[src/rtl/pipe_pkg.sv]
// Shared types and constants for the MIPS pipeline stages: widths, opcodes
// and the MEM-stage request FSM state type.
package pipe_pkg;

    localparam int DATA_SIZE    = 32;
    localparam int ADDRESS_SIZE = 32;

    localparam logic [5:0] OP_ADD = 6'b000000;
    localparam logic [5:0] OP_J   = 6'b000010;
    localparam logic [5:0] OP_ORI = 6'b001101;
    localparam logic [5:0] OP_LUI = 6'b001111;
    localparam logic [5:0] OP_LW  = 6'b100011;
    localparam logic [5:0] OP_SW  = 6'b101011;

    typedef enum logic [1:0] {IDLE, WAIT, ERR} mem_state_t;

    function automatic logic is_memop(input logic valid, input logic [5:0] op);
        return valid & ((op == OP_LW) | (op == OP_SW));
    endfunction

endpackage

[src/rtl/mem_req_fsm.sv]
// Data-memory request sequencer: tracks an outstanding access, counts wait
// cycles, and flags timeout or misalignment as a sticky error.
module mem_req_fsm
    import pipe_pkg::*;
#(
    parameter int MAX_WAIT = 64
) (
    input  logic clock,
    input  logic reset_n,
    input  logic memop_i,
    input  logic mis_i,
    input  logic dmem_ack_i,
    output logic dmem_req_o,
    output logic mem_stall_o,
    output logic mem_err_o
);

    localparam int CNT_W = (MAX_WAIT > 1) ? $clog2(MAX_WAIT) : 1;
    localparam logic [CNT_W-1:0] LAST = CNT_W'(MAX_WAIT - 1);

    mem_state_t       state_q;
    logic [CNT_W-1:0] wait_cnt_q;
    logic             err_q;

    // Request drops combinationally with reset so memory never sees a stale access.
    assign dmem_req_o  = reset_n & memop_i & ~mis_i & (state_q != ERR);
    assign mem_stall_o = (dmem_req_o & ~dmem_ack_i) | (state_q == ERR);
    assign mem_err_o   = err_q;

    always_ff @(posedge clock or negedge reset_n) begin
        if (!reset_n) begin
            state_q    <= IDLE;
            wait_cnt_q <= '0;
            err_q      <= 1'b0;
        end else begin
            case (state_q)
                IDLE, WAIT: begin
                    if (dmem_req_o && dmem_ack_i) begin
                        state_q    <= IDLE;
                        wait_cnt_q <= '0;
                    end else if (dmem_req_o) begin
                        if (wait_cnt_q == LAST) begin
                            state_q    <= ERR;
                            wait_cnt_q <= '0;
                            err_q      <= 1'b1;
                        end else begin
                            state_q    <= WAIT;
                            wait_cnt_q <= wait_cnt_q + 1'b1;
                        end
                    end else begin
                        state_q    <= IDLE;
                        wait_cnt_q <= '0;
                    end
                    if (mis_i) begin
                        err_q <= 1'b1;
                    end
                end
                ERR:     state_q <= ERR;
                default: state_q <= IDLE;
            endcase
        end
    end

endmodule

[src/rtl/memory_stage.sv]
// MEM stage of the 5-stage MIPS pipeline: issues lw/sw over a req/ack
// handshake, stalls EX while an access is outstanding, and registers MEM_WB.
module memory_stage
    import pipe_pkg::*;
#(
    parameter int MAX_WAIT = 64
) (
    input  logic                    clock,
    input  logic                    reset_n,
    input  logic                    EX_MEM_valid,
    input  logic [5:0]              EX_MEM_op,
    input  logic [1:0]              EX_MEM_instruc_type,
    input  logic [4:0]              EX_MEM_dest,
    input  logic [DATA_SIZE-1:0]    EX_MEM_result,
    input  logic [DATA_SIZE-1:0]    EX_MEM_B,
    input  logic [ADDRESS_SIZE-1:0] EX_MEM_targetPC,
    input  logic                    dmem_ack,
    input  logic [DATA_SIZE-1:0]    dmem_rdata,
    output logic                    dmem_req,
    output logic                    dmem_we,
    output logic [ADDRESS_SIZE-1:0] dmem_addr,
    output logic [DATA_SIZE-1:0]    dmem_wdata,
    output logic                    mem_stall_c,
    output logic                    MEM_WB_valid,
    output logic [4:0]              MEM_WB_dest,
    output logic [DATA_SIZE-1:0]    MEM_WB_result,
    output logic [5:0]              MEM_WB_op,
    output logic [ADDRESS_SIZE-1:0] MEM_WB_targetPC,
    output logic                    mem_err
);

    logic                    memop;
    logic                    mis;
    logic                    wb_valid_d, wb_valid_q;
    logic [4:0]              wb_dest_d, wb_dest_q;
    logic [DATA_SIZE-1:0]    wb_result_d, wb_result_q;
    logic [5:0]              wb_op_d, wb_op_q;
    logic [ADDRESS_SIZE-1:0] wb_pc_d, wb_pc_q;

    // Instruction type has no consumer past EX_MEM in this stage.
    logic unused_instruc_type;
    assign unused_instruc_type = ^EX_MEM_instruc_type;

    mem_req_fsm #(.MAX_WAIT(MAX_WAIT)) u_fsm (
        .clock       (clock),
        .reset_n     (reset_n),
        .memop_i     (memop),
        .mis_i       (mis),
        .dmem_ack_i  (dmem_ack),
        .dmem_req_o  (dmem_req),
        .mem_stall_o (mem_stall_c),
        .mem_err_o   (mem_err)
    );

    // Address/data come straight from EX_MEM, which EX holds during a stall.
    assign dmem_we    = reset_n & (EX_MEM_op == OP_SW);
    assign dmem_addr  = reset_n ? EX_MEM_result : '0;
    assign dmem_wdata = reset_n ? EX_MEM_B : '0;

    always_comb begin
        memop       = is_memop(EX_MEM_valid, EX_MEM_op);
        mis         = memop & (EX_MEM_result[1:0] != 2'b00);
        wb_result_d = (EX_MEM_op == OP_LW) ? dmem_rdata : EX_MEM_result;
        wb_valid_d  = EX_MEM_valid & (EX_MEM_op != OP_SW) & (EX_MEM_op != OP_J) & ~mis;
        wb_dest_d   = EX_MEM_dest;
        wb_op_d     = EX_MEM_op;
        wb_pc_d     = EX_MEM_targetPC;
    end

    always_ff @(posedge clock or negedge reset_n) begin
        if (!reset_n) begin
            wb_valid_q  <= 1'b0;
            wb_dest_q   <= '0;
            wb_result_q <= '0;
            wb_op_q     <= '0;
            wb_pc_q     <= '0;
        end else if (!mem_stall_c) begin
            wb_valid_q  <= wb_valid_d;
            wb_dest_q   <= wb_dest_d;
            wb_result_q <= wb_result_d;
            wb_op_q     <= wb_op_d;
            wb_pc_q     <= wb_pc_d;
        end
    end

    assign MEM_WB_valid    = wb_valid_q;
    assign MEM_WB_dest     = wb_dest_q;
    assign MEM_WB_result   = wb_result_q;
    assign MEM_WB_op       = wb_op_q;
    assign MEM_WB_targetPC = wb_pc_q;

endmodule

[config.mk]
export PLATFORM = asap7
export DESIGN_NAME = memory_stage
export DESIGN_NICKNAME = d
export VERILOG_FILES = /design/src/rtl/pipe_pkg.sv /design/src/rtl/mem_req_fsm.sv /design/src/rtl/memory_stage.sv
export SDC_FILE = /design/constraint.sdc
export NUM_CORES = 1
export LEC_CHECK = 0
export BUFFER_PORTS_ARGS = -buffer_cell BUFx2_ASAP7_75t_R
export CAP_MARGIN = 0
export CORE_ASPECT_RATIO = 0.8
export CORE_MARGIN = 3
export CORE_UTILIZATION = 40
export CORNER = BC
export CTS_CLUSTER_DIAMETER = 10
export CTS_CLUSTER_SIZE = 8
export DETAILED_ROUTE_END_ITERATION = 10
export PLACE_DENSITY = 0.73
export SLEW_MARGIN = 10
export SYNTH_ARGS = -nofsm -noshare
export SYNTH_HDL_FRONTEND = slang
export SYNTH_HIERARCHICAL = 1
export SYNTH_MINIMUM_KEEP_SIZE = 0
export SYNTH_SLANG_ARGS = --single-unit
export TNS_END_PERCENT = 20
[constraint.sdc]
# times in ps, capacitances in fF
create_clock -name clock -period 500 [get_ports clock]
set_input_delay 50 -clock clock [delete_from_list [all_inputs] [get_ports clock]]
set_output_delay 50 -clock clock [all_outputs]
set_load 10 [all_outputs]
[asap7_excerpts/config.mk]
# Excerpt of asap7/config.mk
# A value set with ?= is a default, which the design's own settings replace.
export DONT_USE_CELLS          = *x1p*_ASAP7* *xp*_ASAP7*
export DONT_USE_CELLS          += SDF* ICG*
export PLACE_DENSITY ?= 0.60
export MIN_ROUTING_LAYER       ?= M2
export MIN_CLK_ROUTING_LAYER   ?= M4
export MAX_ROUTING_LAYER       ?= M7
[asap7_excerpts/tech.lef]
# Excerpt of asap7/lef/asap7_tech_1x_201209.lef
LAYER M1
  TYPE ROUTING ;
  DIRECTION VERTICAL ;
  PITCH 0.036 ;
  WIDTH 0.018 ;
END M1
LAYER M2
  TYPE ROUTING ;
  DIRECTION HORIZONTAL ;
  WIDTH 0.018 ;
  PITCH 0.045 0.036 ;
END M2
LAYER M3
  TYPE ROUTING ;
  DIRECTION VERTICAL ;
  PITCH 0.036 ;
  WIDTH 0.018 ;
END M3
LAYER M4
  TYPE ROUTING ;
  DIRECTION HORIZONTAL ;
  PITCH 0.048 ;
  WIDTH 0.024 ;
END M4
LAYER M5
  TYPE ROUTING ;
  DIRECTION VERTICAL ;
  PITCH 0.048 ;
  WIDTH 0.024 ;
END M5
LAYER M6
  TYPE ROUTING ;
  DIRECTION HORIZONTAL ;
  PITCH 0.064 ;
  WIDTH 0.032 ;
END M6
LAYER M7
  TYPE ROUTING ;
  DIRECTION VERTICAL ;
  PITCH 0.064 ;
  WIDTH 0.032 ;
  TYPE ROUTING ;
  DIRECTION VERTICAL ;
END M7
# Excerpt of asap7/lef/asap7sc7p5t_28_R_1x_220121a.lef
SITE asap7sc7p5t
  CLASS CORE ;
  SIZE 0.054 BY 0.270 ;
END asap7sc7p5t
[asap7_excerpts/setRC.tcl]
# Excerpt of asap7/setRC.tcl
# Resistance in kohm and capacitance in fF, per um of wire. Final timing uses extracted values instead.
set_layer_rc -layer M2 -resistance 4.62311E-02 -capacitance 1.84542E-01
set_layer_rc -layer M3 -resistance 3.63251E-02 -capacitance 1.53955E-01
set_layer_rc -layer M4 -resistance 2.03083E-02 -capacitance 1.89434E-01
set_layer_rc -layer M5 -resistance 1.93005E-02 -capacitance 1.71593E-01
set_layer_rc -layer M6 -resistance 1.18619E-02 -capacitance 1.76146E-01
set_layer_rc -layer M7 -resistance 1.25311E-02 -capacitance 1.47030E-01
set_wire_rc -signal -resistance 3.23151E-02 -capacitance 1.73323E-01
set_wire_rc -clock -resistance 5.13971E-02 -capacitance 1.44549E-01
[asap7_excerpts/cells.lib]
/* Excerpt of the cell library that the flow read, with its values unchanged. Cells: for some kinds
   of gate, the type with the most total area after synthesis of run 1. It also covers part of the
   worst setup path after synthesis of run 1. Some of that path's arcs have their delay table, with
   only the index points near the path's slews and loads. Of an arc's conditions, only those that
   set its delay on the path are kept. All files have the units and conditions of the first.
   Everything else is left out. */
/* asap7/lib/NLDM/asap7sc7p5t_AO_RVT_FF_nldm_211120.lib.gz */
library (asap7sc7p5t_AO_RVT_FF_nldm_211120) {
  delay_model : table_lookup;
  capacitive_load_unit (1,ff);
  leakage_power_unit : "1pW";
  time_unit : "1ps";
  voltage_unit : "1V";
  input_threshold_pct_fall : 50;
  input_threshold_pct_rise : 50;
  nom_temperature : 0;
  nom_voltage : 0.77;
  output_threshold_pct_fall : 50;
  output_threshold_pct_rise : 50;
  slew_lower_threshold_pct_fall : 10;
  slew_lower_threshold_pct_rise : 10;
  slew_upper_threshold_pct_fall : 90;
  slew_upper_threshold_pct_rise : 90;
  operating_conditions (PVT_0P77V_0C) {
    process : 1;
    temperature : 0;
    voltage : 0.77;
  }
  lu_table_template (delay_template_7x7_x1) {
    variable_1 : input_net_transition;
    variable_2 : total_output_net_capacitance;
  }
  cell (AO21x1_ASAP7_75t_R) {
    area : 0.08748;
    leakage_power () {
      value : 82.0151;
    }
    pin (Y) {
      direction : output;
      function : "(A1 * A2) + (B)";
      max_capacitance : 46.08;
    }
    pin (A1) {
      direction : input;
      capacitance : 0.620008;
      rise_capacitance : 0.620008;
      fall_capacitance : 0.611597;
    }
    pin (A2) {
      direction : input;
      capacitance : 0.634173;
      rise_capacitance : 0.634173;
      fall_capacitance : 0.634001;
    }
    pin (B) {
      direction : input;
      capacitance : 0.634463;
      rise_capacitance : 0.626818;
      fall_capacitance : 0.634463;
    }
  }
  cell (AO221x2_ASAP7_75t_R) {
    area : 0.16038;
    pin (Y) {
      direction : output;
      function : "(A1 * A2) + (B1 * B2) + (C)";
      max_capacitance : 92.16;
      timing () {
        related_pin : "C";
        timing_sense : positive_unate;
        timing_type : combinational;
        when : "(A1 * !A2 * B1 * !B2)";
        cell_fall (delay_template_7x7_x1) {
          index_1 ("5, 10, 20");
          index_2 ("1.44, 2.88");
          values ( \
            "25.6064, 28.5583", \
            "26.7387, 29.6882", \
            "28.9955, 31.9456" \
          );
        }
      }
    }
    pin (A1) {
      direction : input;
      capacitance : 0.523944;
      rise_capacitance : 0.516695;
      fall_capacitance : 0.523944;
    }
    pin (A2) {
      direction : input;
      capacitance : 0.489429;
      rise_capacitance : 0.487333;
      fall_capacitance : 0.489429;
    }
    pin (B1) {
      direction : input;
      capacitance : 0.570629;
      rise_capacitance : 0.570541;
      fall_capacitance : 0.570629;
    }
    pin (B2) {
      direction : input;
      capacitance : 0.537131;
      rise_capacitance : 0.537131;
      fall_capacitance : 0.532441;
    }
    pin (C) {
      direction : input;
      capacitance : 0.533998;
      rise_capacitance : 0.526702;
      fall_capacitance : 0.533998;
    }
  }
}
/* asap7/lib/NLDM/asap7sc7p5t_INVBUF_RVT_FF_nldm_220122.lib.gz */
library (asap7sc7p5t_INVBUF_RVT_FF_nldm_211120) {
  lu_table_template (delay_template_7x7_x1) {
    variable_1 : input_net_transition;
    variable_2 : total_output_net_capacitance;
  }
  cell (BUFx3_ASAP7_75t_R) {
    area : 0.08748;
    pin (Y) {
      direction : output;
      function : "A";
      max_capacitance : 92.16;
      timing () {
        related_pin : "A";
        timing_sense : positive_unate;
        timing_type : combinational;
        cell_fall (delay_template_7x7_x1) {
          index_1 ("10, 20, 40");
          index_2 ("5.76, 11.52, 23.04");
          values ( \
            "18.1104, 22.91, 31.9999", \
            "21.196, 26.0084, 35.091", \
            "26.0286, 30.9357, 40.0614" \
          );
        }
      }
    }
    pin (A) {
      direction : input;
      capacitance : 0.693513;
      rise_capacitance : 0.693366;
      fall_capacitance : 0.693513;
    }
  }
  cell (INVx1_ASAP7_75t_R) {
    area : 0.04374;
    pin (Y) {
      direction : output;
      function : "!A";
      max_capacitance : 46.08;
      timing () {
        related_pin : "A";
        timing_sense : negative_unate;
        timing_type : combinational;
        cell_fall (delay_template_7x7_x1) {
          index_1 ("80, 160");
          index_2 ("1.44, 2.88, 5.76");
          values ( \
            "16.525, 24.021, 35.6269", \
            "20.6049, 30.6629, 45.8437" \
          );
        }
      }
    }
    pin (A) {
      direction : input;
      capacitance : 0.683716;
      rise_capacitance : 0.683678;
      fall_capacitance : 0.683716;
    }
  }
}
/* asap7/lib/NLDM/asap7sc7p5t_OA_RVT_FF_nldm_211120.lib.gz */
library (asap7sc7p5t_OA_RVT_FF_nldm_211120) {
  cell (OA22x2_ASAP7_75t_R) {
    area : 0.1458;
    leakage_power () {
      value : 128.565;
    }
    pin (Y) {
      direction : output;
      function : "(A1 * B1) + (A1 * B2) + (A2 * B1) + (A2 * B2)";
      max_capacitance : 92.16;
    }
    pin (A1) {
      direction : input;
      capacitance : 0.610814;
      rise_capacitance : 0.603169;
      fall_capacitance : 0.610814;
    }
    pin (A2) {
      direction : input;
      capacitance : 0.649591;
      rise_capacitance : 0.649288;
      fall_capacitance : 0.649591;
    }
    pin (B1) {
      direction : input;
      capacitance : 0.563203;
      rise_capacitance : 0.563203;
      fall_capacitance : 0.562858;
    }
    pin (B2) {
      direction : input;
      capacitance : 0.618206;
      rise_capacitance : 0.618206;
      fall_capacitance : 0.611621;
    }
  }
}
/* asap7/lib/NLDM/asap7sc7p5t_SIMPLE_RVT_FF_nldm_211120.lib.gz */
library (asap7sc7p5t_SIMPLE_RVT_FF_nldm_250407) {
  lu_table_template (delay_template_7x7) {
    variable_1 : input_net_transition;
    variable_2 : total_output_net_capacitance;
  }
  cell (AND2x2_ASAP7_75t_R) {
    area : 0.08748;
    cell_leakage_power : 91.3895;
    leakage_power () {
      value : 91.3895;
    }
    pin (Y) {
      direction : output;
      function : "(A * B)";
      max_capacitance : 92.16;
    }
    pin (A) {
      direction : input;
      capacitance : 0.565527;
      rise_capacitance : 0.565527;
      fall_capacitance : 0.554236;
    }
    pin (B) {
      direction : input;
      capacitance : 0.577011;
      rise_capacitance : 0.576139;
      fall_capacitance : 0.577011;
    }
  }
  cell (NAND2x1_ASAP7_75t_R) {
    area : 0.08748;
    pin (Y) {
      direction : output;
      function : "(!A) + (!B)";
      max_capacitance : 46.08;
      timing () {
        related_pin : "B";
        timing_sense : negative_unate;
        timing_type : combinational;
        cell_fall (delay_template_7x7) {
          index_1 ("5, 10");
          index_2 ("0.72, 1.44");
          values ( \
            "5.07962, 6.60964", \
            "6.2146, 8.04685" \
          );
        }
      }
    }
    pin (A) {
      direction : input;
      capacitance : 1.07898;
      rise_capacitance : 1.07898;
      fall_capacitance : 1.04531;
    }
    pin (B) {
      direction : input;
      capacitance : 1.08055;
      rise_capacitance : 1.07894;
      fall_capacitance : 1.08055;
    }
  }
  cell (NOR2x1_ASAP7_75t_R) {
    area : 0.08748;
    pin (Y) {
      direction : output;
      function : "(!A * !B)";
      max_capacitance : 46.08;
      timing () {
        related_pin : "A";
        timing_sense : negative_unate;
        timing_type : combinational;
        cell_rise (delay_template_7x7) {
          index_1 ("5, 10");
          index_2 ("0.72, 1.44");
          values ( \
            "6.86443, 8.7756", \
            "8.09743, 10.0696" \
          );
        }
      }
    }
    pin (A) {
      direction : input;
      capacitance : 1.08944;
      rise_capacitance : 1.05275;
      fall_capacitance : 1.08944;
    }
    pin (B) {
      direction : input;
      capacitance : 1.10419;
      rise_capacitance : 1.10419;
      fall_capacitance : 1.10223;
    }
  }
  cell (OR3x2_ASAP7_75t_R) {
    area : 0.10206;
    pin (Y) {
      direction : output;
      function : "(A) + (B) + (C)";
      max_capacitance : 92.16;
      timing () {
        related_pin : "C";
        timing_sense : positive_unate;
        timing_type : combinational;
        cell_fall (delay_template_7x7) {
          index_1 ("5, 10, 20");
          index_2 ("2.88, 5.76");
          values ( \
            "27.352, 32.0677", \
            "28.2422, 32.9567", \
            "29.9376, 34.6591" \
          );
        }
      }
    }
    pin (A) {
      direction : input;
      capacitance : 0.654571;
      rise_capacitance : 0.654571;
      fall_capacitance : 0.653536;
    }
    pin (B) {
      direction : input;
      capacitance : 0.613134;
      rise_capacitance : 0.601292;
      fall_capacitance : 0.613134;
    }
    pin (C) {
      direction : input;
      capacitance : 0.643408;
      rise_capacitance : 0.630368;
      fall_capacitance : 0.643408;
    }
  }
}
/* asap7/lib/NLDM/asap7sc7p5t_SEQ_RVT_FF_nldm_220123.lib */
library (asap7sc7p5t_SEQ_RVT_FF_nldm_220123) {
  cell (DFFASRHQNx1_ASAP7_75t_R) {
    area : 0.37908;
    leakage_power () {
      value : 190.671;
    }
    pin (QN) {
      direction : output;
      function : "IQN";
      max_capacitance : 46.08;
    }
    pin (CLK) {
      direction : input;
      capacitance : 0.503152;
      rise_capacitance : 0.503152;
      fall_capacitance : 0.502958;
    }
    pin (D) {
      direction : input;
      capacitance : 0.623429;
      rise_capacitance : 0.623429;
      fall_capacitance : 0.620511;
    }
    pin (RESETN) {
      direction : input;
      capacitance : 0.802909;
      rise_capacitance : 0.802909;
      fall_capacitance : 0.800303;
    }
    pin (SETN) {
      direction : input;
      capacitance : 1.16446;
      rise_capacitance : 1.16211;
      fall_capacitance : 1.16446;
    }
    ff (IQN,IQNN) {
      clear : "!SETN";
      clocked_on : "CLK";
      next_state : "!D";
      preset : "!RESETN";
    }
  }
}
# Use of the excerpt's cells after synthesis of run 1
[synth_cell_usage] cell_type="DFFASRHQNx1" count=85 total_area_um2=32.222
[synth_cell_usage] cell_type="AND2x2" count=142 total_area_um2=12.422
[synth_cell_usage] cell_type="AO21x1" count=69 total_area_um2=6.036
[synth_cell_usage] cell_type="OA22x2" count=25 total_area_um2=3.645
[synth_cell_usage] cell_type="INVx1" count=83 total_area_um2=3.630
[synth_cell_usage] cell_type="AO221x2" count=5 total_area_um2=0.802
[synth_cell_usage] cell_type="NAND2x1" count=7 total_area_um2=0.612
[synth_cell_usage] cell_type="BUFx3" count=5 total_area_um2=0.437
[synth_cell_usage] cell_type="NOR2x1" count=4 total_area_um2=0.350
[synth_cell_usage] cell_type="OR3x2" count=1 total_area_um2=0.102
[synth_cell_usage] cell_type="types not in the excerpt (20)" count=64 total_area_um2=6.007
[synth_cell_usage] cell_type="all cells" count=490 total_area_um2=66.266

# Worst setup path after synthesis of run 1, arc by arc
# No wires, ideal clock.
[synth_launch] path_kind="input-to-reg" port_arrival_ps=50.0
[synth_arcs] cell_type="NOR2x1" arc="A -> Y" edges="fall -> rise" in_slew_ps=0.0 fanout=2 load_fF=1.19 arc_delay_ps=6.8
[synth_arcs] cell_type="AND4x1" arc="D -> Y" edges="rise -> rise" in_slew_ps=9.8 fanout=4 load_fF=3.17 arc_delay_ps=30.7
[synth_arcs] cell_type="AND2x2" arc="B -> Y" edges="rise -> rise" in_slew_ps=24.6 fanout=2 load_fF=1.69 arc_delay_ps=19.9
[synth_arcs] cell_type="NAND2x1" arc="B -> Y" edges="rise -> fall" in_slew_ps=9.6 fanout=1 load_fF=0.64 arc_delay_ps=5.9
[synth_arcs] cell_type="OR3x2" arc="C -> Y" edges="fall -> fall" in_slew_ps=7.0 fanout=5 load_fF=4.49 arc_delay_ps=30.4
[synth_arcs] cell_type="NAND2x1" arc="B -> Y" edges="fall -> rise" in_slew_ps=17.9 fanout=6 load_fF=12.99 arc_delay_ps=43.5
[synth_arcs] cell_type="INVx1" arc="A -> Y" edges="rise -> fall" in_slew_ps=82.3 fanout=2 load_fF=1.78 arc_delay_ps=18.4
[synth_arcs] cell_type="BUFx3" arc="A -> Y" edges="fall -> fall" in_slew_ps=24.6 fanout=10 load_fF=5.89 arc_delay_ps=22.4
[synth_arcs] cell_type="BUFx3" arc="A -> Y" edges="fall -> fall" in_slew_ps=13.4 fanout=10 load_fF=6.21 arc_delay_ps=19.5
[synth_arcs] cell_type="AND3x1" arc="B -> Y" edges="fall -> fall" in_slew_ps=13.6 fanout=1 load_fF=0.53 arc_delay_ps=12.9
[synth_arcs] cell_type="AO221x2" arc="C -> Y" edges="fall -> fall" in_slew_ps=5.3 fanout=1 load_fF=0.62 arc_delay_ps=24.0
[synth_path_end] arrival_time_ps=284.5 required_ps=494.2 setup_slack_ps=209.7

==> results.py, run 1 <==
metrics = {
    "clocking": {
        "tritoncts": "built",
        "holdBufCountCts": 0,
        "postCtsSetupBuffers": 0,
        "cts_sinks": 85,
        "htree_levels": 3,
        "clk_transition_reported_paths_ps": 23,
        "cts_max_path_buffers": 2,
        "post_cts_resized": 0,
        "cts_root_buffer": "BUFx4",
        "cts_buffers": 9,
        "clk-insertion-delay-late_ps": 49,
    },
    "critical_path": {
        "r2r-end": "MEM_WB_result[31]",
        "crit_type": "input pin to output pin",
        "cp.arrival_ps": 288,
        "reg2regPathDepth": 6,
        "end_kind": "output pin",
        "required_ps": 450,
        "cp_max_fo": 106,
        "r2r_start": "u_fsm/state_q[1]",
        "rrSetupSlack_ps": 222,
        "worstSetupStartpointType": "input pin",
        "startpoint": "reset_n",
    },
    "yosys": {
        "synth_area_leader_cell": "DFFASRHQNx1",
        "synth_cell_types": 30,
        "ys_ff_latch": 85,
        "synth_area_leaders": "DFFASRHQNx1 (49%), AND2x2 (19%), AO21x1 (9.1%)",
        "post_synth_instance_area_sq_um": 66.3,
        "syn_inst": 490,
        "yosys_warnings": 33,
        "syn_area_per_cell_sq_um": 0.135,
        "synth_top_cell_area_share": 0.486,
        "yosysSeqAreaShare": 0.486,
    },
    "timing": {
        "min_period_ps": 338,
        "fin_worst_skew_ps": 2.91,
        "timing.fmax_mhz": 2960,
        "finalSetupTns_ps": 0,
        "slew_violations": 0,
        "whs_ps": 7.29,
        "grt_setup_unrepaired": "no",
        "finalSetupViolCount": 0,
        "hold_viol_final": 0,
        "maxSlewHeadroom": 0.169,
        "max_slew.worst_pin.slew_ps": 266,
        "min_period_over_period": 0.675,
    },
    "finish": {
        "nets": 988,
        "final_cells": 930,
        "syn_to_final_growth_pct": 40.4,
        "drive_above_1_share": 0.578,
        "multi_input_comb_area_sq_um": 27.9,
        "nFillCells": 839,
        "insertedDiodeCount": 0,
        "register_area_sq_um": 32.2,
    },
    "routing": {
        "totalWireLength_microns": 2450,
        "drt-pass1-iter-count": 4,
        "detail-route-antenna-nets": 0,
        "vias": 5849,
        "drc": 0,
        "wl_per_cell_microns": 2.63,
        "drt_iter0_drc": 145,
        "routed_via_density": 6.29,
    },
    "floorplanning": {
        "start_util": 0.417,
        "ios": 289,
        "die_area_sq_um": 357,
        "fp.dieW_microns": 20.4,
        "rows": 41,
        "core_area_sq_um": 159,
        "die_h_microns": 17.5,
    },
    "global_route": {
        "grt_use_m4": 0.0872,
        "use_m2": 0.132,
        "overflow": 0,
        "grt_pass1_wl_microns": 3430,
        "grtUsagem3": 0.122,
        "grt.total_usage": 0.0789,
        "grt_pass1_vias": 5798,
        "busiest_layer": "M2",
        "grt_max_degree": 107,
    },
    "placement": {
        "place.detailed.hpwl_microns": 2020,
        "io_buffer_count": 286,
        "gp_congestion": 0.596,
        "placed_cells": 914,
    },
    "status": {
        "status": "completed",
    },
    "min_path": {
        "hp-class": "input pin to asynchronous set/reset pin",
    },
    "power": {
        "power_leakage_nw": 49.1,
        "power.density_nw_per_um2": 6190,
        "ir_drop_uv": 1950,
    },
    "run": {
        "cap_violations": 0,
    },
}
==> cell families after synthesis <==
group           synth area share
compound gates             0.178
other cells              0.00132
simple gates               0.240
flops                      0.486
buf+inv                   0.0922
xor+xnor                 0.00242
==> routing by layer <==
layer / part of all wire / wire, microns / up-vias
M3: 0.36 / 873 / 485
M1: - / - / 2167
M7: 0 / 0 / -
M6: 0 / 0 / 4
M2: 0.28 / 697 / 3001
M5: 0.14 / 333 / 4
M4: 0.22 / 542 / 188
==> stage by stage <==
step | power (mW) | util | setup WS, ps | cell area (sq um)
final | 0.576 | 0.585 | 162 | 93.0
after floorplan | 0.358 | - | 210 | 69.9
after global routing | 0.594 | 0.585 | 180 | 93.0
after global placement | 0.426 | 0.574 | 148 | 91.2
after detailed placement | 0.427 | 0.574 | 142 | 91.2
after CTS | 0.580 | 0.585 | 194 | 93.0
==> cells in the mapped netlist (all sizes together) <==
cell	instances
AND2	143
AND3	11
AND4	2
AND5	1
AO21	69
AO221	8
AO32	2
BUF	30
DFFASRHQN	85
INV	84
NAND2	7
NOR2	4
OA21	3
OA22	25
OAI21	3
OR2	1
OR3	4
OR4	3
OR5	2
TIEHI	2
XOR2	1
==> how the worst max path moves through the flow <==
stage	cells after the start	to	slack (ps)
finish	4	dmem_addr[28]	162
global route	10	MEM_WB_result[31]	180
CTS	10	MEM_WB_targetPC[23]	194
detailed placement	10	MEM_WB_targetPC[23]	142
global placement	10	MEM_WB_result[31]	148
floorplan	11	MEM_WB_result[24]	210
==> critical path, stage by stage <==
cell,delay (ps)
BUFx3,37
BUFx6f,39
AND2x2,47
BUFx2,26
==> flip-flops by register name (all words and copies together) (netlist names) <==
signal and flops:
MEM_WB_targetPC 32, u_fsm/wait_cnt_q 6, MEM_WB_result 32, MEM_WB_op 6, MEM_WB_valid 1, u_fsm/mem_err_o 1
MEM_WB_dest 5, u_fsm/state_q 2
==> placed cells by master, fill, tap and decap left out, types with 2 or more instances in the layout <==
| cell | count |
|---|---|
| AO32x1 | 2 |
| NAND2x1 | 6 |
| AO21x1 | 69 |
| OAI21x1 | 3 |
| AO221x2 | 5 |
| OA22x2 | 25 |
| DFFASRHQNx1 | 85 |
| AND2x2 | 142 |
| OR5x1 | 2 |
| OA21x2 | 3 |
| BUFx3 | 2 |
| INVx5 | 4 |
| AND4x1 | 2 |
| INVx1 | 82 |
| INVx3 | 2 |
| TIEHIx1 | 85 |
| BUFx4 | 9 |
| AND3x1 | 11 |
| BUFx2 | 285 |
| NOR2x1 | 4 |
| BUFx6f | 2 |
| OR4x2 | 2 |
| OR3x1 | 2 |
| AO221x1 | 3 |
==> final cells by class <==
type,count,share of cell area
Sequential cell,85,0.346
Inverter,84,0.0403
Timing Repair Buffer,289,0.228
Tie cell,85,0.0400
Tap cell,82,0.0257
Clock buffer,9,0.00987
Clock inverter,7,0.00956
Multi-Input combinational cell,289,0.300
==> power by group <==
part | internal, mW | switching [mW] | total (mW)
clock network | 0.0540 | 0.101 | 0.155
logic | 0.0707 | 0.136 | 0.207
registers | 0.210 | 0.00418 | 0.214
total | 0.335 | 0.241 | 0.576
(Power assumes the default switching activity.)
==> run 2: changes to the inputs <==
==> constraint.sdc (replaced) <==
# times in ps, capacitances in fF
create_clock -name clock -period 350 [get_ports clock]
set_input_delay 35 -clock clock [delete_from_list [all_inputs] [get_ports clock]]
set_output_delay 35 -clock clock [all_outputs]
set_load 10 [all_outputs]
==> results.py, run 2 (synthesis results as in run 1) <==
metrics = {
    "status": {
        "status": "completed",
    },
    "routing": {
        "detail-route-antenna-nets": 0,
        "routed_via_density": 6.12,
        "totalWireLength_microns": 2490,
        "drt_iter0_drc": 171,
        "wl_per_cell_microns": 2.55,
        "drt-pass1-iter-count": 4,
        "wl_m4_microns": 557,
        "vias": 5988,
        "wl_m3_microns": 897,
        "wl_m2_microns": 704,
        "drc": 0,
    },
    "finish": {
        "final_cell_mix": "BUFx2 (327), AND2x2 (142), DFFASRHQNx1 (85), TIEHIx1 (85), INVx1 (82)",
        "stdcell_area_sq_um": 96.7,
        "nets": 1037,
        "finalCoreUtilization": 0.608,
        "drive_above_1_share": 0.601,
        "layout_commonest_cell": "BUFx2",
        "syn_to_final_growth_pct": 45.9,
        "insertedDiodeCount": 0,
    },
    "floorplanning": {
        "die_h_microns": 17.5,
        "die_area_sq_um": 357,
        "start_util": 0.417,
        "fp.dieW_microns": 20.4,
        "rows": 41,
        "core_area_sq_um": 159,
        "ios": 289,
    },
    "placement": {
        "io_buffer_count": 286,
        "place.detailed.hpwl_microns": 2040,
        "dpl_cell_area_sq_um": 91.8,
        "gp_congestion": 0.599,
    },
    "timing": {
        "finalSetupViolCount": 0,
        "grt_setup_unrepaired": "no",
        "min_period_over_period": 0.830,
        "fin_worst_skew_ps": 3.20,
        "finalSetupTns_ps": 0,
        "slew_violations": 0,
        "hold_viol_final": 0,
        "timing.fmax_mhz": 3440,
        "max_slew.worst_pin.slew_ps": 175,
        "maxSlewHeadroom": 0.452,
        "min_period_ps": 291,
    },
    "run": {
        "cap_violations": 0,
    },
    "global_route": {
        "grt.total_usage": 0.0808,
        "use_m2": 0.139,
        "grtUsagem3": 0.124,
        "grt_pass1_vias": 5847,
        "grt_max_degree": 72,
        "overflow": 0,
        "grt_pass1_wl_microns": 3500,
        "grt_use_m4": 0.0884,
        "busiest_layer": "M2",
    },
    "clocking": {
        "clk-insertion-delay-late_ps": 49,
        "postCtsSetupBuffers": 0,
        "cts_root_buffer": "BUFx4",
        "cts_max_path_buffers": 2,
        "clk_transition_reported_paths_ps": 20,
        "cts_sinks": 85,
        "htree_levels": 3,
        "post_cts_resized": 0,
        "tritoncts": "built",
        "cts_buffers": 9,
        "holdBufCountCts": 40,
    },
    "power": {
        "ir_drop_uv": 2910,
        "power.density_nw_per_um2": 8810,
        "power_leakage_nw": 52.0,
    },
    "critical_path": {
        "crit_type": "input pin to output pin",
        "path_cells": "BUFx2, BUFx2, NOR2x1, AND4x1, AND2x2, NAND2x1, OR3x2, NAND2x2, BUFx3, BUFx2",
        "end_kind": "output pin",
        "cp_max_fo": 32,
        "required_ps": 315,
        "slowest_stage": "BUFx2",
        "crit_top_cell": "BUFx2",
        "crit_family": "simple AND/OR/NAND/NOR gates",
        "cp.arrival_ps": 256,
        "path_buf_inv": 4,
        "worstSetupStartpointType": "input pin",
        "slowest_delay_ps": 36,
    },
    "min_path": {
        "hp-class": "input pin to flip-flop",
    },
}
==> run 2: cell types whose count changed in the layout (fill, tap and decap cells not counted), sizes merged <==
cell | previous run | this run
CKINVDC | 1 | 0
BUF | 298 | 349
INV | 90 | 89
==> run 2: final timing paths <==
path	to	slack [ps]	start	cells after the start
worst max-delay path	mem_stall_c	59	EX_MEM_op[2]	10
worst min-delay path	MEM_WB_op[0]	4	EX_MEM_op[0]	2
worst max register to register	MEM_WB_targetPC[23]	139	u_fsm/state_q[1]	6
worst min register to register	u_fsm/wait_cnt_q[5]	45	u_fsm/wait_cnt_q[5]	1
max in group asynchronous	MEM_WB_result[26]	256	reset_n	2
min in group asynchronous	MEM_WB_dest[0]	38	reset_n	2
==> run 2: through the flow <==
| stage | cells | hold slack, ps | total power, mW | worst slack, ps |
|---|---|---|---|---|
| 6_report | 979 | 3.69 | 0.852 | 59.4 |
| 3_5_place_dp | 921 | 44.5 | 0.610 | 73.4 |
| 5_1_grt | 979 | 0.639 | 0.878 | 51.8 |
| 3_3_place_gp | 921 | 43.8 | 0.609 | 74.4 |
| 4_1_cts | 977 | 0.0685 | 0.856 | 59.9 |
| 2_1_floorplan | 573 | 18.1 | 0.512 | 74.7 |
==> run 2: layout make-up <==
cell class	count	area [sq um]
Tie cell	85	3.72
Tap cell	82	2.39
Sequential cell	85	32.2
Clock buffer	11	1.33
Timing Repair Buffer	338	24.9
Fill cell	812	62.4
Multi-Input combinational cell	289	27.9
Inverter	84	3.75
Clock inverter	5	0.481
==> run 2: per-layer routing <==
metal / up-vias / part of all wire
M6: 2 / 0
M1: 2265 / -
M7: - / 0
M4: 178 / 0.22
M3: 534 / 0.36
M2: 3007 / 0.28
M5: 2 / 0.13
==> run 2: power breakdown <==
group / leakage (nW) / total (mW) / switching, mW / internal [mW]
registers: 9.96 / 0.306 / 0.00593 / 0.300
clock network: 1.44 / 0.239 / 0.135 / 0.104
logic: 40.6 / 0.307 / 0.198 / 0.108
==> run 2: worst register-to-register path, stage by stage, from the launching register on <==
cell         delay, ps
DFFASRHQNx1         64
INVx5               16
NAND2x1             14
NAND2x2             15
BUFx3               37
AND2x2              39
AO21x1              14
==> run 3: changes to the inputs <==
==> constraint.sdc (replaced) <==
# times in ps, capacitances in fF
create_clock -name clock -period 290 [get_ports clock]
set_input_delay 29 -clock clock [delete_from_list [all_inputs] [get_ports clock]]
set_output_delay 29 -clock clock [all_outputs]
set_load 10 [all_outputs]
==> results.py, run 3 (synthesis results as in run 1) <==
metrics = {
    "routing": {
        "totalWireLength_microns": 2550,
        "drt_iter0_drc": 167,
        "detail-route-antenna-nets": 0,
        "wl_m3_microns": 940,
        "vias": 6205,
        "wl_per_cell_microns": 2.55,
        "wl_m2_microns": 704,
        "routed_via_density": 6.20,
        "drc": 0,
        "drt-pass1-iter-count": 4,
        "wl_m4_microns": 576,
    },
    "critical_path": {
        "worstSetupStartpointType": "input pin",
        "required_ps": 261,
        "crit_type": "input pin to output pin",
        "r2r_start": "u_fsm/state_q[1]",
        "startpoint": "EX_MEM_op[2]",
        "cp_max_fo": 18,
        "cp.arrival_ps": 249,
        "rrSetupSlack_ps": 65,
        "r2r-end": "MEM_WB_targetPC[1]",
        "end_kind": "output pin",
        "reg2regPathDepth": 6,
        "worstSetupEndpoint": "mem_stall_c",
    },
    "timing": {
        "min_period_ps": 278,
        "slew_violations": 0,
        "grt_setup_unrepaired": "no",
        "maxSlewHeadroom": 0.424,
        "fin_worst_skew_ps": 2.95,
        "whs_ps": 2.35,
        "min_period_over_period": 0.957,
        "timing.fmax_mhz": 3600,
        "finalSetupViolCount": 0,
        "hold_viol_final": 0,
        "max_slew.worst_pin.slew_ps": 184,
        "finalSetupTns_ps": 0,
        "setup_ws_ps": 12.4,
    },
    "clocking": {
        "cts_max_path_buffers": 2,
        "post_cts_resized": 0,
        "htree_levels": 3,
        "cts_root_buffer": "BUFx4",
        "clk-insertion-delay-late_ps": 49,
        "cts_sinks": 85,
        "clk_transition_reported_paths_ps": 20,
        "cts_buffers": 9,
        "tritoncts": "built",
        "holdBufCountCts": 49,
        "postCtsSetupBuffers": 0,
    },
    "power": {
        "p_comb_frac": 0.370,
        "p_sw_uw": 413,
        "pwr-share-seq": 0.361,
        "power.internal_uw": 610,
        "power_leakage_nw": 53.3,
        "swShare": 0.404,
        "clock_power_share": 0.269,
        "power.density_nw_per_um2": 10400,
        "ir_drop_uv": 3430,
        "finalPower_mw": 1.02,
    },
    "finish": {
        "drive_above_1_share": 0.610,
        "insertedDiodeCount": 0,
        "nFillCells": 829,
        "syn_to_final_growth_pct": 48.5,
        "nets": 1059,
        "stdcell_area_sq_um": 98.4,
        "final_cell_mix": "BUFx2 (350), AND2x2 (142), DFFASRHQNx1 (85), TIEHIx1 (85), INVx1 (82)",
        "layout_commonest_cell": "BUFx2",
    },
    "global_route": {
        "grt_pass1_vias": 5972,
        "grt_pass1_wl_microns": 3570,
        "grt.total_usage": 0.0821,
        "overflow": 0,
        "grt_max_degree": 90,
    },
    "floorplanning": {
        "die_h_microns": 17.5,
        "ios": 289,
        "fp.dieW_microns": 20.4,
        "die_area_sq_um": 357,
        "start_util": 0.417,
        "rows": 41,
        "core_area_sq_um": 159,
    },
    "placement": {
        "io_buffer_count": 286,
        "place.detailed.hpwl_microns": 2060,
        "preCtsSetupSlack_ps": 21.8,
        "dpl_cell_area_sq_um": 92.0,
        "gp_congestion": 0.599,
    },
    "min_path": {
        "hp-class": "input pin to flip-flop",
    },
    "run": {
        "cap_violations": 0,
    },
    "status": {
        "status": "completed",
    },
}
## run 3: metal layers
| metal | global-route usage | up-vias |
|---|---|---|
| M4 | 0.0913 | 217 |
| M2 | 0.137 | 3112 |
| M6 | 0 | 12 |
| M5 | 0.0588 | 14 |
| M1 | - | 2309 |
| M3 | 0.130 | 541 |
| M7 | 0 | - |
## run 3: stage by stage
| stage | cells | utilization |
|---|---|---|
| 4_1_cts | 985 | 0.612 |
| 3_5_place_dp | 920 | 0.578 |
| 2_1_floorplan | 573 | - |
| 3_3_place_gp | 920 | 0.578 |
| 5_1_grt | 1001 | 0.619 |
| 6_report | 1001 | 0.619 |
## run 3: how the worst min path moves through the flow
stage | start | end | slack (ps) | cells after the start
2_1_floorplan | reset_n | MEM_WB_dest[0] | 12 | 0
3_3_place_gp | EX_MEM_dest[1] | MEM_WB_dest[1] | 43 | 2
3_5_place_dp | EX_MEM_targetPC[29] | MEM_WB_targetPC[29] | 43 | 2
4_1_cts | EX_MEM_targetPC[17] | MEM_WB_targetPC[17] | 0.00006 | 3
5_1_grt | EX_MEM_targetPC[31] | MEM_WB_targetPC[31] | 0.06 | 3
6_report | EX_MEM_targetPC[31] | MEM_WB_targetPC[31] | 2 | 3
## run 3: area by class of cell
type                    instances  area [sq um]  share of cell area
multi-input cells             289          27.9               0.284
clock buffers                  10          1.15              0.0117
well taps                      82          2.39              0.0243
repair buffers                360          26.7               0.272
clock inverters                 6         0.539             0.00548
flip-flops and latches         85          32.2               0.327
inverters                      84          3.75              0.0381
tie cells                      85          3.72              0.0378
## run 3: power by group through the flow
stage / logic (mW) / clock network (mW) / registers, mW
3_5_place_dp: 0.358 / 0 / 0.379
3_3_place_gp: 0.356 / 0 / 0.379
5_1_grt: 0.391 / 0.293 / 0.370
2_1_floorplan: 0.240 / 0 / 0.378
4_1_cts: 0.374 / 0.280 / 0.369
6_report: 0.378 / 0.275 / 0.369
## run 3: worst max-delay path: stages
cell and delay (ps):
BUFx2 11, BUFx2 15, NOR2x1 10, AND4x1 33, AND2x2 21, NAND2x1 7, OR3x2 33, NAND2x2 27
BUFx6f 25, BUFx2 29
